<file path="config.mk">
export PLATFORM = asap7
export DESIGN_NAME = serial_input_deserializer
export DESIGN_NICKNAME = d
export VERILOG_FILES = /design/src/rtl/msdap_pkg.sv /design/src/rtl/deser_shift_reg.sv /design/src/rtl/serial_input_deserializer.sv
export SDC_FILE = /design/constraint.sdc
export NUM_CORES = 1
export LEC_CHECK = 0
export BUFFER_PORTS_ARGS = -buffer_cell BUFx4_ASAP7_75t_R
export CORE_ASPECT_RATIO = 0.6
export CORE_UTILIZATION = 45
export CORNER = WC
export DETAILED_ROUTE_END_ITERATION = 7
export GPL_TIMING_DRIVEN = 0
export HOLD_SLACK_MARGIN = 5.0
export PLACE_DENSITY = 0.66
export SETUP_SLACK_MARGIN = 50.0
export SLEW_MARGIN = 0
export SYNTH_ARGS = -nofsm -noshare
export SYNTH_HDL_FRONTEND = slang
export SYNTH_SLANG_ARGS = --single-unit
</file>
<file path="constraint.sdc">
# times in ps, capacitances in fF
create_clock -name clk -period 515 [get_ports clk]
set_input_delay 51.5 -clock clk [delete_from_list [all_inputs] [get_ports clk]]
set_output_delay 51.5 -clock clk [all_outputs]
set_load 5 [all_outputs]
</file>
<file path="src/rtl/msdap_pkg.sv">
// Shared types and constants for the MSDAP serial input path.
//   deser_state_t : deserializer FSM states (IDLE, WAIT_FRAME, ARMED, SHIFT)
//   SAMPLE_WIDTH  : bits per sample per channel
package msdap_pkg;

  localparam int SAMPLE_WIDTH = 16;

  typedef enum logic [1:0] {
    IDLE       = 2'd0,
    WAIT_FRAME = 2'd1,
    ARMED      = 2'd2,
    SHIFT      = 2'd3
  } deser_state_t;

endpackage

</file>
<file path="src/rtl/deser_shift_reg.sv">
// Single-channel MSB-first shift register.
//   clk, reset : SCLK, synchronous active-high reset (q -> 0)
//   clear      : discard contents; when combined with shift, din becomes the
//                only bit held (start of a new word)
//   shift      : q <= {q[WIDTH-2:0], din}
//   din        : serial data bit
//   q          : register contents
module deser_shift_reg #(
  parameter int WIDTH = 16
) (
  input  logic             clk,
  input  logic             reset,
  input  logic             clear,
  input  logic             shift,
  input  logic             din,
  output logic [WIDTH-1:0] q
);

  logic [WIDTH-1:0] q_q;
  logic [WIDTH-1:0] q_d;
  logic [WIDTH-1:0] base;

  always_comb begin
    base = clear ? '0 : q_q;
    q_d  = base;
    if (shift) begin
      q_d = {base[WIDTH-2:0], din};
    end
  end

  always_ff @(posedge clk) begin
    if (reset) begin
      q_q <= '0;
    end else begin
      q_q <= q_d;
    end
  end

  assign q = q_q;

endmodule

</file>
<file path="src/rtl/serial_input_deserializer.sv">
// Converts the MSDAP stereo serial input (one bit per DCLK, MSB first) into
// parallel WIDTH-bit left/right samples in the SCLK domain.
//   clk, reset     : SCLK, synchronous active-high reset
//   enable         : capture enable; low returns to IDLE and drops a partial word
//   frame_start    : 1-cycle strobe, next bit_strobe carries the MSB
//   bit_strobe     : 1-cycle strobe, sample in_l/in_r this cycle
//   in_l, in_r     : serial data bits
//   dataL, dataR   : last complete samples, held between data_valid pulses
//   data_valid     : 1-cycle pulse, dataL/dataR updated this cycle
//   frame_error    : 1-cycle pulse, frame_start arrived mid-word
//   busy           : high in ARMED or SHIFT
//   state_dbg      : current FSM state
//
// Handshake: data_valid and frame_error are single-cycle, registered pulses
// with no back-pressure; the consumer must take dataL/dataR on the cycle
// data_valid is high (they stay held afterwards until the next word).
module serial_input_deserializer
  import msdap_pkg::*;
#(
  parameter int WIDTH = SAMPLE_WIDTH
) (
  input  logic             clk,
  input  logic             reset,
  input  logic             enable,
  input  logic             frame_start,
  input  logic             bit_strobe,
  input  logic             in_l,
  input  logic             in_r,
  output logic [WIDTH-1:0] dataL,
  output logic [WIDTH-1:0] dataR,
  output logic             data_valid,
  output logic             frame_error,
  output logic             busy,
  output deser_state_t     state_dbg
);

  localparam int CNT_W = $clog2(WIDTH);
  localparam logic [CNT_W-1:0] LAST_CNT = CNT_W'(WIDTH - 1);

  deser_state_t     state_q, state_d;
  logic [CNT_W-1:0] cnt_q, cnt_d;
  logic [WIDTH-1:0] data_l_q, data_l_d;
  logic [WIDTH-1:0] data_r_q, data_r_d;
  logic             valid_q, valid_d;
  logic             err_q, err_d;
  logic             sh_clear;
  logic             sh_shift;

  // The shift registers only hold the first WIDTH-1 bits of a word; the LSB
  // is taken straight from the input pins into the output register.
  logic [WIDTH-2:0] sh_l;
  logic [WIDTH-2:0] sh_r;

  deser_shift_reg #(.WIDTH(WIDTH - 1)) u_shift_l (
    .clk   (clk),
    .reset (reset),
    .clear (sh_clear),
    .shift (sh_shift),
    .din   (in_l),
    .q     (sh_l)
  );

  deser_shift_reg #(.WIDTH(WIDTH - 1)) u_shift_r (
    .clk   (clk),
    .reset (reset),
    .clear (sh_clear),
    .shift (sh_shift),
    .din   (in_r),
    .q     (sh_r)
  );

  always_comb begin
    state_d  = state_q;
    cnt_d    = cnt_q;
    data_l_d = data_l_q;
    data_r_d = data_r_q;
    valid_d  = 1'b0;
    err_d    = 1'b0;
    sh_clear = 1'b0;
    sh_shift = 1'b0;

    if (!enable) begin
      state_d  = IDLE;
      cnt_d    = '0;
      sh_clear = 1'b1;
    end else begin
      unique case (state_q)
        IDLE: begin
          state_d = WAIT_FRAME;
        end
        WAIT_FRAME: begin
          if (frame_start && bit_strobe) begin
            sh_clear = 1'b1;
            sh_shift = 1'b1;
            cnt_d    = CNT_W'(1);
            state_d  = SHIFT;
          end else if (frame_start) begin
            state_d = ARMED;
          end
        end
        ARMED: begin
          if (bit_strobe) begin
            sh_clear = 1'b1;
            sh_shift = 1'b1;
            cnt_d    = CNT_W'(1);
            state_d  = SHIFT;
          end
        end
        SHIFT: begin
          if (bit_strobe && (cnt_q == LAST_CNT)) begin
            // A frame_start on the LSB strobe is a clean back-to-back frame.
            data_l_d = {sh_l, in_l};
            data_r_d = {sh_r, in_r};
            valid_d  = 1'b1;
            cnt_d    = '0;
            state_d  = frame_start ? ARMED : WAIT_FRAME;
          end else if (frame_start) begin
            err_d    = 1'b1;
            sh_clear = 1'b1;
            if (bit_strobe) begin
              sh_shift = 1'b1;
              cnt_d    = CNT_W'(1);
            end else begin
              cnt_d   = '0;
              state_d = ARMED;
            end
          end else if (bit_strobe) begin
            sh_shift = 1'b1;
            cnt_d    = cnt_q + CNT_W'(1);
          end
        end
        default: begin
          state_d = IDLE;
        end
      endcase
    end
  end

  always_ff @(posedge clk) begin
    if (reset) begin
      state_q  <= IDLE;
      cnt_q    <= '0;
      data_l_q <= '0;
      data_r_q <= '0;
      valid_q  <= 1'b0;
      err_q    <= 1'b0;
    end else begin
      state_q  <= state_d;
      cnt_q    <= cnt_d;
      data_l_q <= data_l_d;
      data_r_q <= data_r_d;
      valid_q  <= valid_d;
      err_q    <= err_d;
    end
  end

  assign dataL       = data_l_q;
  assign dataR       = data_r_q;
  assign data_valid  = valid_q;
  assign frame_error = err_q;
  assign busy        = (state_q == ARMED) || (state_q == SHIFT);
  assign state_dbg   = state_q;

endmodule
</file>
==> flow_summary.json, run 1 <==
{
  "status": "complete, no violations",
  "vias": 3184,
  "path_buf_inv": 2,
  "synth_commonest_cells": "70 x DFFHQNx1, 69 x INVx1, 63 x NAND2x1",
  "synthArstFlopShare": 0,
  "cts_made_buffers": 9,
  "avgRoutedWirePerCell_um": 1.622,
  "post-route-min-period_ps": 444.3,
  "leakage_nw": 978.1,
  "drive_above_1_share": 0.4760,
  "critPathMaxStageDelay_ps": 97,
  "die_y_um": 10.07,
  "holdWs_ps": 24.89,
  "syn_area_per_cell_um2": 0.1226,
  "chipWidth_um": 15.44,
  "cp_data_arrival_time_ps": 516,
  "grtUsageTotal": 0.06880,
  "grt_max_degree": 11,
  "dr.first_iter.drc_count": 122,
  "clk_latency_ps": 89,
  "final-hold-violation-count": 0,
  "fp.dieArea_um2": 155.4,
  "cp_data_required_time_ps": 587,
  "yosysMostFrequentCell": "DFFHQNx1",
  "wl_um": 837,
  "fin_ws_ps": 70.73,
  "start_util": 0.4654,
  "synthFlopType": "DFFHQNx1",
  "grt_pass1_vias": 2979,
  "max_cap_violations": 0,
  "wirelength_m2_um": 416,
  "synth_cell_types": 28,
  "fmax_ghz": 2.251,
  "yosysTopAreaCell": "DFFHQNx1",
  "wl_m3_um": 330,
  "ys_seq_elements": 70,
  "power-per-cell-area_nw_per_um2": 3946,
  "fin_crit_sh": 0.8627,
  "start_kind": "flip-flop",
  "vias_per_cell": 6.171,
  "nNetsFinal": 462,
  "syn_area_um2": 48.80,
  "vdd_drop_max_uv": 1095,
  "clk_pin_slew_ps": 32,
  "core_area_um2": 104.9,
  "rsz0062_at_grt": "no",
  "fillers": 585,
  "fin_area_um2": 56.69,
  "min_path_type": "in2reg",
  "synthDominantCellAreaShare": 0.4183,
  "cts_root_buffer": "BUFx4",
  "diodes": 0,
  "cp_max_fo": 10,
  "floorplan.rows": 29,
  "htree_levels": 3,
  "end_kind": "flip-flop",
  "syn_nets": 405,
  "boundaryPins": 44,
  "synthCells": 398,
  "cp_top_family": "simple AND/OR/NAND/NOR gates",
  "dpl_cell_area_um2": 54.68,
  "synth-seq-area-share": 0.4183,
  "final_antenna_net_count": 0,
  "synthTopCellsByArea": "DFFHQNx1 42%, OA211x2 14%, NAND2x1 11%, BUFx3 7.9%, INVx1 6.2%",
  "worstMarginPinSlew_ps": 100.2,
  "dpl.hpwl_um": 610.7,
  "yosysWarnings": 1,
  "slowest_stage": "OR4x2",
  "drc": 0,
  "cp_cell_sequence": "OR4x2 -> OR3x1 -> AND4x1 -> BUFx3 -> NAND2x1 -> OA211x2 -> BUFx2",
  "clock_sinks": 70,
  "numPortBuffers": 41,
  "setup_viol_count_final": 0,
  "relSlewSlack": 0.6869,
  "drv_slew": 0,
  "worstSetupPathType": "reg2reg",
  "area_growth_pct": 16.16,
  "cts.path.max_buffers": 2,
  "grt_pass1_wl_um": 1364,
  "finClkSkew_ps": 5.456,
  "dr.pass1.iters": 2,
  "cts_tree": "done",
  "place_ws_ps": 40.22,
  "grt_overflow": 0,
  "final.setup.tns_ps": 0,
  "gp_congestion": 0.5330,
  "dr_wl_m4_um": 68
}
[layer usage]
metal | GRT usage | vias to the layer above | share of wire
M3 | 0.1135 | 135 | 0.39
M4 | 0.03110 | 31 | 0.081
M6 | 0 | 0 | 0
M7 | 0 | - | 0
M5 | 0.01980 | 0 | 0.026
M2 | 0.1732 | 1692 | 0.50
M1 | - | 1326 | -
[per-stage QoR]
stage | power (mW) | cells | utilization
2_1_floorplan | 0.1425 | 398 | -
3_3_place_gp | 0.1452 | 497 | 0.5214
3_5_place_dp | 0.1452 | 497 | 0.5214
4_1_cts | 0.2255 | 516 | 0.5400
5_1_grt | 0.2298 | 516 | 0.5406
6_report | 0.2237 | 516 | 0.5406
[path summary, 6_finish.rpt]
kind | end | start | slack, ps | cells after the start
worst max-delay path | u_shift_r.q[2] | cnt_q[2] | 71 | 7
worst min-delay path | u_shift_r.q[0] | in_r | 25 | 3
worst max register to register | u_shift_r.q[2] | cnt_q[2] | 71 | 7
worst min register to register | cnt_q[3] | cnt_q[3] | 88 | 1
[report_power, final]
| part | switching, mW | internal, mW | total (mW) |
|---|---|---|---|
| sequential | 0.000606 | 0.127 | 0.128 |
| combinational | 0.00673 | 0.00496 | 0.0125 |
| clock | 0.0401 | 0.0429 | 0.0831 |
[worst min-delay path, cell delays in order]
cell    delay [ps]
BUFx4           35
AND3x1          23
AO21x1          27
[cells by family (layout without fill, tap and decap cells)]
logic type,count (synthesis),after routing,share of synthesized area
buf+inv,153,213,0.2136
fa+ha+maj,2,2,0.005378
compound gates,78,78,0.1861
flops,70,70,0.4183
simple gates,95,95,0.1766
[flip-flops by register name (all words and copies together), names as in the netlist]
register,flops
dataL,16
dataR,16
u_shift_l.q,15
u_shift_r.q,15
cnt_q,4
state_dbg,2
data_valid,1
frame_error,1
[cell type report]
type,count,area (um^2),share of cell area
Sequential cell,70,20.41,0.3601
Multi-Input combinational cell,175,18.02,0.3179
Buffer,81,7.232,0.1276
Timing Repair Buffer,46,4.549,0.08025
Inverter,72,3.193,0.05633
Tap cell,58,1.691,0.02984
Clock buffer,14,1.589,0.02803
[cell usage in the layout (no fill, tap or decap), types with 3 or more instances in the layout]
| cell type | instances |
|---|---|
| BUFx4f | 3 |
| AND2x2 | 5 |
| BUFx3 | 44 |
| AND4x1 | 3 |
| INVx1 | 69 |
| AND3x1 | 9 |
| OA21x2 | 3 |
| BUFx2 | 37 |
| NOR2x1 | 6 |
| OA211x2 | 59 |
| BUFx4 | 50 |
| OAI21x1 | 3 |
| BUFx6f | 3 |
| AO21x1 | 5 |
| NAND2x1 | 63 |
| DFFHQNx1 | 70 |
| INVx2 | 3 |
| AOI21x1 | 3 |
[timing repair]
item                       4_1_cts  5_1_grt
cloned                           0        0
setup endpoints to repair       12        6
hold buffers                     2        0
setup buffers                    3        0
resized for setup                0        1
hold endpoints to repair         1        0
Note: power is estimated with default switching activity, not from simulation.
==> inputs of run 2 (changes only) <==
--- a/config.mk
+++ b/config.mk
@@ -5,14 +5,17 @@
 export SDC_FILE = /design/constraint.sdc
 export NUM_CORES = 1
 export LEC_CHECK = 0
+export ABC_AREA = 1
 export BUFFER_PORTS_ARGS = -buffer_cell BUFx4_ASAP7_75t_R
+export CELL_PAD_IN_SITES_DETAIL_PLACEMENT = 0
+export CELL_PAD_IN_SITES_GLOBAL_PLACEMENT = 2
 export CORE_ASPECT_RATIO = 0.6
-export CORE_UTILIZATION = 45
+export CORE_UTILIZATION = 39
 export CORNER = WC
 export DETAILED_ROUTE_END_ITERATION = 7
 export GPL_TIMING_DRIVEN = 0
 export HOLD_SLACK_MARGIN = 5.0
-export PLACE_DENSITY = 0.66
+export PLACE_DENSITY_LB_ADDON = 0.1
 export SETUP_SLACK_MARGIN = 50.0
 export SLEW_MARGIN = 0
 export SYNTH_ARGS = -nofsm -noshare
==> flow_summary.json, run 2 <==
{
  "status": "complete, no violations",
  "grt_pass1_vias": 3137,
  "post_cts_resized": 0,
  "switchingPower_mw": 0.06003,
  "clock_sinks": 70,
  "htree_levels": 3,
  "dr.first_iter.drc_count": 47,
  "avgRoutedWirePerCell_um": 1.781,
  "startpoint": "cnt_q[0]",
  "worstSetupPathType": "reg2reg",
  "comb_power_share": 0.113,
  "numPortBuffers": 43,
  "chipWidth_um": 16.96,
  "synth_commonest_cells": "76 x INVx1, 70 x DFFHQNx1, 66 x NOR2x1",
  "fmax_ghz": 2.428,
  "vias": 3302,
  "cp_data_required_time_ps": 579,
  "holdCritStartpoint": "reset",
  "multi_input_area_um2": 25.95,
  "seqCellArea_um2": 20.41,
  "end_kind": "flip-flop",
  "dr_wl_m4_um": 61,
  "cp_max_fo": 10,
  "post-route-min-period_ps": 411.9,
  "final_common_cell": "INVx1",
  "worstHoldPathCells": 4,
  "synthArstFlopShare": 0,
  "intPower_mw": 0.1801,
  "critPathMaxStageDelay_ps": 96,
  "final.setup.tns_ps": 0,
  "nNetsFinal": 471,
  "fillers": 677,
  "synthFlopType": "DFFHQNx1",
  "drc": 0,
  "setup_viol_count_final": 0,
  "drive_above_1_share": 0.2124,
  "clkPwrFrac": 0.348,
  "grt_max_degree": 11,
  "worstMarginPinSlew_ps": 129.0,
  "ys_seq_elements": 70,
  "vias_per_cell": 6.230,
  "final_cell_mix": "76 x INVx1, 70 x DFFHQNx1, 66 x NOR2x1",
  "slowest_stage": "DFFHQNx1",
  "rr_startpoint": "cnt_q[0]",
  "cp_cell_sequence": "NOR2x2 -> NAND2x2 -> NOR2x1 -> NAND2x2 -> BUFx4f -> NOR2x1 -> AOI211x1",
  "clk_pin_slew_ps": 33,
  "cp_data_arrival_time_ps": 476,
  "finClkSkew_ps": 6.778,
  "core_area_um2": 128.8,
  "p_sw_frac": 0.2492,
  "leakage_nw": 813.2,
  "synthCells": 408,
  "min_path_type": "in2reg",
  "dpl.hpwl_um": 705.7,
  "vdd_drop_max_uv": 1333,
  "fin_crit_sh": 0.7999,
  "synthTopCellsByArea": "DFFHQNx1 39%, NOR2x1 11%, AOI211x1 10%, AOI21x1 8.5%, OAI21x1 7.1%",
  "cts_tree": "done",
  "synthDominantCellAreaShare": 0.3896,
  "rsz0062_at_grt": "no",
  "grt_overflow": 0,
  "syn_area_um2": 52.39,
  "pwr-share-seq": 0.539,
  "synth_cell_types": 22,
  "power-per-cell-area_nw_per_um2": 3992,
  "cts_root_buffer": "BUFx4",
  "wl_um": 944,
  "yosysTopAreaCell": "DFFHQNx1",
  "power_mw": 0.2409,
  "yosysMostFrequentCell": "INVx1",
  "max_cap_violations": 0,
  "wl_m3_um": 360,
  "diodes": 0,
  "cts_made_buffers": 9,
  "floorplan.rows": 32,
  "drv_slew": 0,
  "grt_pass1_wl_um": 1551,
  "rr_worst_depth": 7,
  "gp_congestion": 0.5240,
  "relSlewSlack": 0.5968,
  "wirelength_m2_um": 496,
  "final-hold-violation-count": 0,
  "yosysWarnings": 1,
  "syn_nets": 415,
  "grtUsageTotal": 0.06542,
  "synth-seq-area-share": 0.3896,
  "start_util": 0.4068,
  "syn_area_per_cell_um2": 0.1284,
  "clk_latency_ps": 91,
  "boundaryPins": 44,
  "final_antenna_net_count": 0,
  "area_growth_pct": 15.20,
  "dr.pass1.iters": 3,
  "cts.path.max_buffers": 2,
  "start_kind": "flip-flop",
  "holdWs_ps": 23.16,
  "fp.dieArea_um2": 186.2,
  "die_y_um": 10.98
}
-- run 2: layer usage --
metal,share of wire,GRT usage,up-vias
M1,-,-,1388
M2,0.53,0.1795,1773
M3,0.38,0.1009,105
M4,0.065,0.02628,36
M5,0.026,0.01768,0
M6,0,0,0
M7,0,0,-
-- run 2: power by group through the flow --
stage / Combinational [mW] / Sequential [mW] / Clock, mW
2_1_floorplan: 0.0224 / 0.135 / 0
3_3_place_gp: 0.0272 / 0.135 / 0
3_5_place_dp: 0.0272 / 0.135 / 0
4_1_cts: 0.0274 / 0.130 / 0.0864
5_1_grt: 0.0288 / 0.130 / 0.0902
6_report: 0.0273 / 0.130 / 0.0838
-- run 2: repair_timing --
action,CTS,global route
hold endpoints to repair,1,1
setup buffers,0,0
hold buffers,1,1
-- run 2: layout make-up --
cell class / instances / share of cell area
inverters: 79 / 0.05799
well taps: 64 / 0.03093
multi-input cells: 233 / 0.4301
clock buffers: 13 / 0.02585
plain buffers: 26 / 0.04180
repair buffers: 45 / 0.07514
flip-flops and latches: 70 / 0.3382
-- run 2: logic make-up (layout without fill, tap and decap cells) --
family / after synthesis / after routing / synth area share
and+or+nand+nor: 122 / 122 / 0.2160
AOI/OAI and AO/OA: 110 / 110 / 0.2761
buffers and inverters: 105 / 163 / 0.1149
DFF: 70 / 70 / 0.3896
xor gates and xnor gates: 1 / 1 / 0.003340
-- run 2: path summary, 6_finish.rpt --
path	slack, ps	end
max	103	dataR[2]
min	23	cnt_q[0]
max reg2reg	103	dataR[2]
min reg2reg	82	cnt_q[3]
-- run 2: worst max-delay path: cells and delay by family, from the launching register on --
| family | cells | cell delay, ps |
|---|---|---|
| buffers and inverters | 1 | 56 |
| and+or+nand+nor | 5 | 205 |
| AOI/OAI and AO/OA | 1 | 22 |
| DFF | 1 | 96 |
-- run 2: per-stage QoR --
stage | setup slack [ps] | util | area [um^2] | instances
detailed placement | 107.9 | 0.4554 | 58.64 | 515
CTS | 100.2 | 0.4681 | 60.27 | 529
global placement | 108.6 | 0.4554 | 58.64 | 515
finish | 103.1 | 0.4686 | 60.35 | 530
floorplan | 151.7 | - | 52.39 | 408
global route | 77.87 | 0.4686 | 60.35 | 530
==> inputs of run 3 (changes only) <==
--- a/config.mk
+++ b/config.mk
@@ -10,7 +10,7 @@
 export CELL_PAD_IN_SITES_DETAIL_PLACEMENT = 0
 export CELL_PAD_IN_SITES_GLOBAL_PLACEMENT = 2
 export CORE_ASPECT_RATIO = 0.6
-export CORE_UTILIZATION = 39
+export CORE_UTILIZATION = 35
 export CORNER = WC
 export DETAILED_ROUTE_END_ITERATION = 7
 export GPL_TIMING_DRIVEN = 0
==> constraint.sdc (replaced) <==
# times in ps, capacitances in fF
create_clock -name clk -period 335 [get_ports clk]
set_input_delay 33.5 -clock clk [delete_from_list [all_inputs] [get_ports clk]]
set_output_delay 33.5 -clock clk [all_outputs]
set_load 5 [all_outputs]
==> flow_summary.json, run 3 (synthesis results as in run 2) <==
{
  "cts_made_buffers": 9,
  "rsz0062_at_grt": "yes",
  "fmax_ghz": 2.649,
  "diodes": 0,
  "holdCritStartpoint": "in_r",
  "drv_slew": 0,
  "worstSetupPathType": "reg2reg",
  "r2r_slack_ps": -42,
  "dr.first_iter.drc_count": 34,
  "fin_ws_ps": -42.50,
  "final_common_cell": "INVx1",
  "start_util": 0.3619,
  "cp_data_arrival_time_ps": 449,
  "area_growth_pct": 39.63,
  "start_kind": "flip-flop",
  "clk_pin_slew_ps": 37,
  "status": "finished with violations",
  "worstHoldEndpoint": "dataR[0]",
  "cp_data_required_time_ps": 407,
  "vdd_drop_max_uv": 1960,
  "startpoint": "state_dbg[1]",
  "relSlewSlack": 0.5809,
  "dpl.hpwl_um": 749.7,
  "leakage_nw": 1204,
  "grt_pass1_wl_um": 1731,
  "worstHoldPathCells": 4,
  "violations": "setup timing",
  "place_ws_ps": -61.43,
  "finClkSkew_ps": 6.926,
  "core_area_um2": 144.8,
  "avgRoutedWirePerCell_um": 1.808,
  "power-per-cell-area_nw_per_um2": 5507,
  "drc": 0,
  "setup_viol_count_final": 71,
  "grt_overflow": 0,
  "htree_levels": 3,
  "wirelength_m2_um": 574,
  "clk_latency_ps": 93,
  "cts.path.max_buffers": 2,
  "max_cap_violations": 0,
  "grt_max_degree": 13,
  "drive_above_1_share": 0.3956,
  "rr_worst_depth": 8,
  "boundaryPins": 44,
  "fp.dieArea_um2": 204.2,
  "vias_per_cell": 5.974,
  "die_y_um": 11.48,
  "cts_tree": "done",
  "fin_crit_sh": 1.127,
  "final_cell_mix": "73 x INVx1, 70 x DFFHQNx1, 55 x BUFx2",
  "cp_max_fo": 10,
  "rr_startpoint": "state_dbg[1]",
  "worstMarginPinSlew_ps": 134.1,
  "nNetsFinal": 543,
  "wl_um": 1101,
  "fin_util": 0.5053,
  "floorplan.rows": 34,
  "fillers": 788,
  "numPortBuffers": 43,
  "min_path_type": "in2reg",
  "gp_congestion": 0.5386,
  "reg2reg_to": "u_shift_r.q[13]",
  "grt_pass1_vias": 3352,
  "dr_wl_m4_um": 66,
  "final-hold-violation-count": 0,
  "wl_m3_um": 435,
  "final_antenna_net_count": 0,
  "clock_sinks": 70,
  "dr.pass1.iters": 4,
  "cts_root_buffer": "BUFx4",
  "grtUsageTotal": 0.06734,
  "end_kind": "flip-flop",
  "vias": 3638,
  "post-route-min-period_ps": 377.5,
  "chipWidth_um": 17.79
}
## run 3: through the flow
stage                     cells  TNS (ps)  power, mW  hold slack (ps)  area (um^2)
after global routing        609     -2985     0.4150            5.212        73.15
after CTS                   577     -1930     0.4036            5.220        69.14
after global placement      519     -3044     0.2517            82.76        60.22
after detailed placement    519     -3131     0.2518            82.28        60.22
final                       609     -1980     0.4029            9.644        73.15
after floorplan             408    -841.4     0.2438            41.62        53.84
## run 3: what timing repair did
item                                    CTS  global route
hold endpoints to repair                  4             0
gates resized for setup                  70            57
pin swaps                                15            15
setup buffers                            31            31
hold buffers                              4             0
cloned                                    7             1
endpoints found under the setup margin   76           105
## run 3: how the worst max path moves through the flow
stage | endpoint | slack [ps] | cells after the start
after floorplan | u_shift_l.q[2] | -20 | 8
after global placement | dataL[7] | -59 | 7
after detailed placement | dataL[4] | -61 | 7
after CTS | u_shift_l.q[7] | -42 | 9
after global routing | u_shift_l.q[7] | -57 | 9
final | u_shift_r.q[13] | -42 | 8
## run 3: routing by layer
metal  share of wire  track usage  vias up
M7                 0            0        -
M6                 0            0        0
M5             0.022      0.01769        0
M4             0.060      0.02185       41
M3              0.40       0.1046      123
M2              0.52       0.1886     1940
M1                 -            -     1534
## run 3: layout make-up
| cell class | count | area, um^2 | area share |
|---|---|---|---|
| multi-input combinational | 233 | 28.12 | 0.3845 |
| sequential | 70 | 20.41 | 0.2791 |
| timing repair buffer | 117 | 12.68 | 0.1734 |
| buffer | 26 | 4.287 | 0.05860 |
| inverter | 79 | 3.689 | 0.05043 |
| tap | 68 | 1.983 | 0.02711 |
| clock buffer | 13 | 1.706 | 0.02332 |
| clock inverter | 3 | 0.2624 | 0.003588 |
## run 3: worst max-delay path, stage by stage, from the launching register on
cell      delay, ps
DFFHQNx1         85
BUFx6f           39
XOR2x1           46
AOI21x1          31
NAND2x2          37
BUFx4f           53
OAI21x1          24
INVx1            19
NOR2x1           18
## run 3: report_power, final
group / internal, mW / leakage [nW] / total (mW) / switching (mW)
Combinational: 0.0205 / 992 / 0.0533 / 0.0318
Clock: 0.0776 / 34.7 / 0.150 / 0.0728
Sequential: 0.197 / 177 / 0.199 / 0.00168
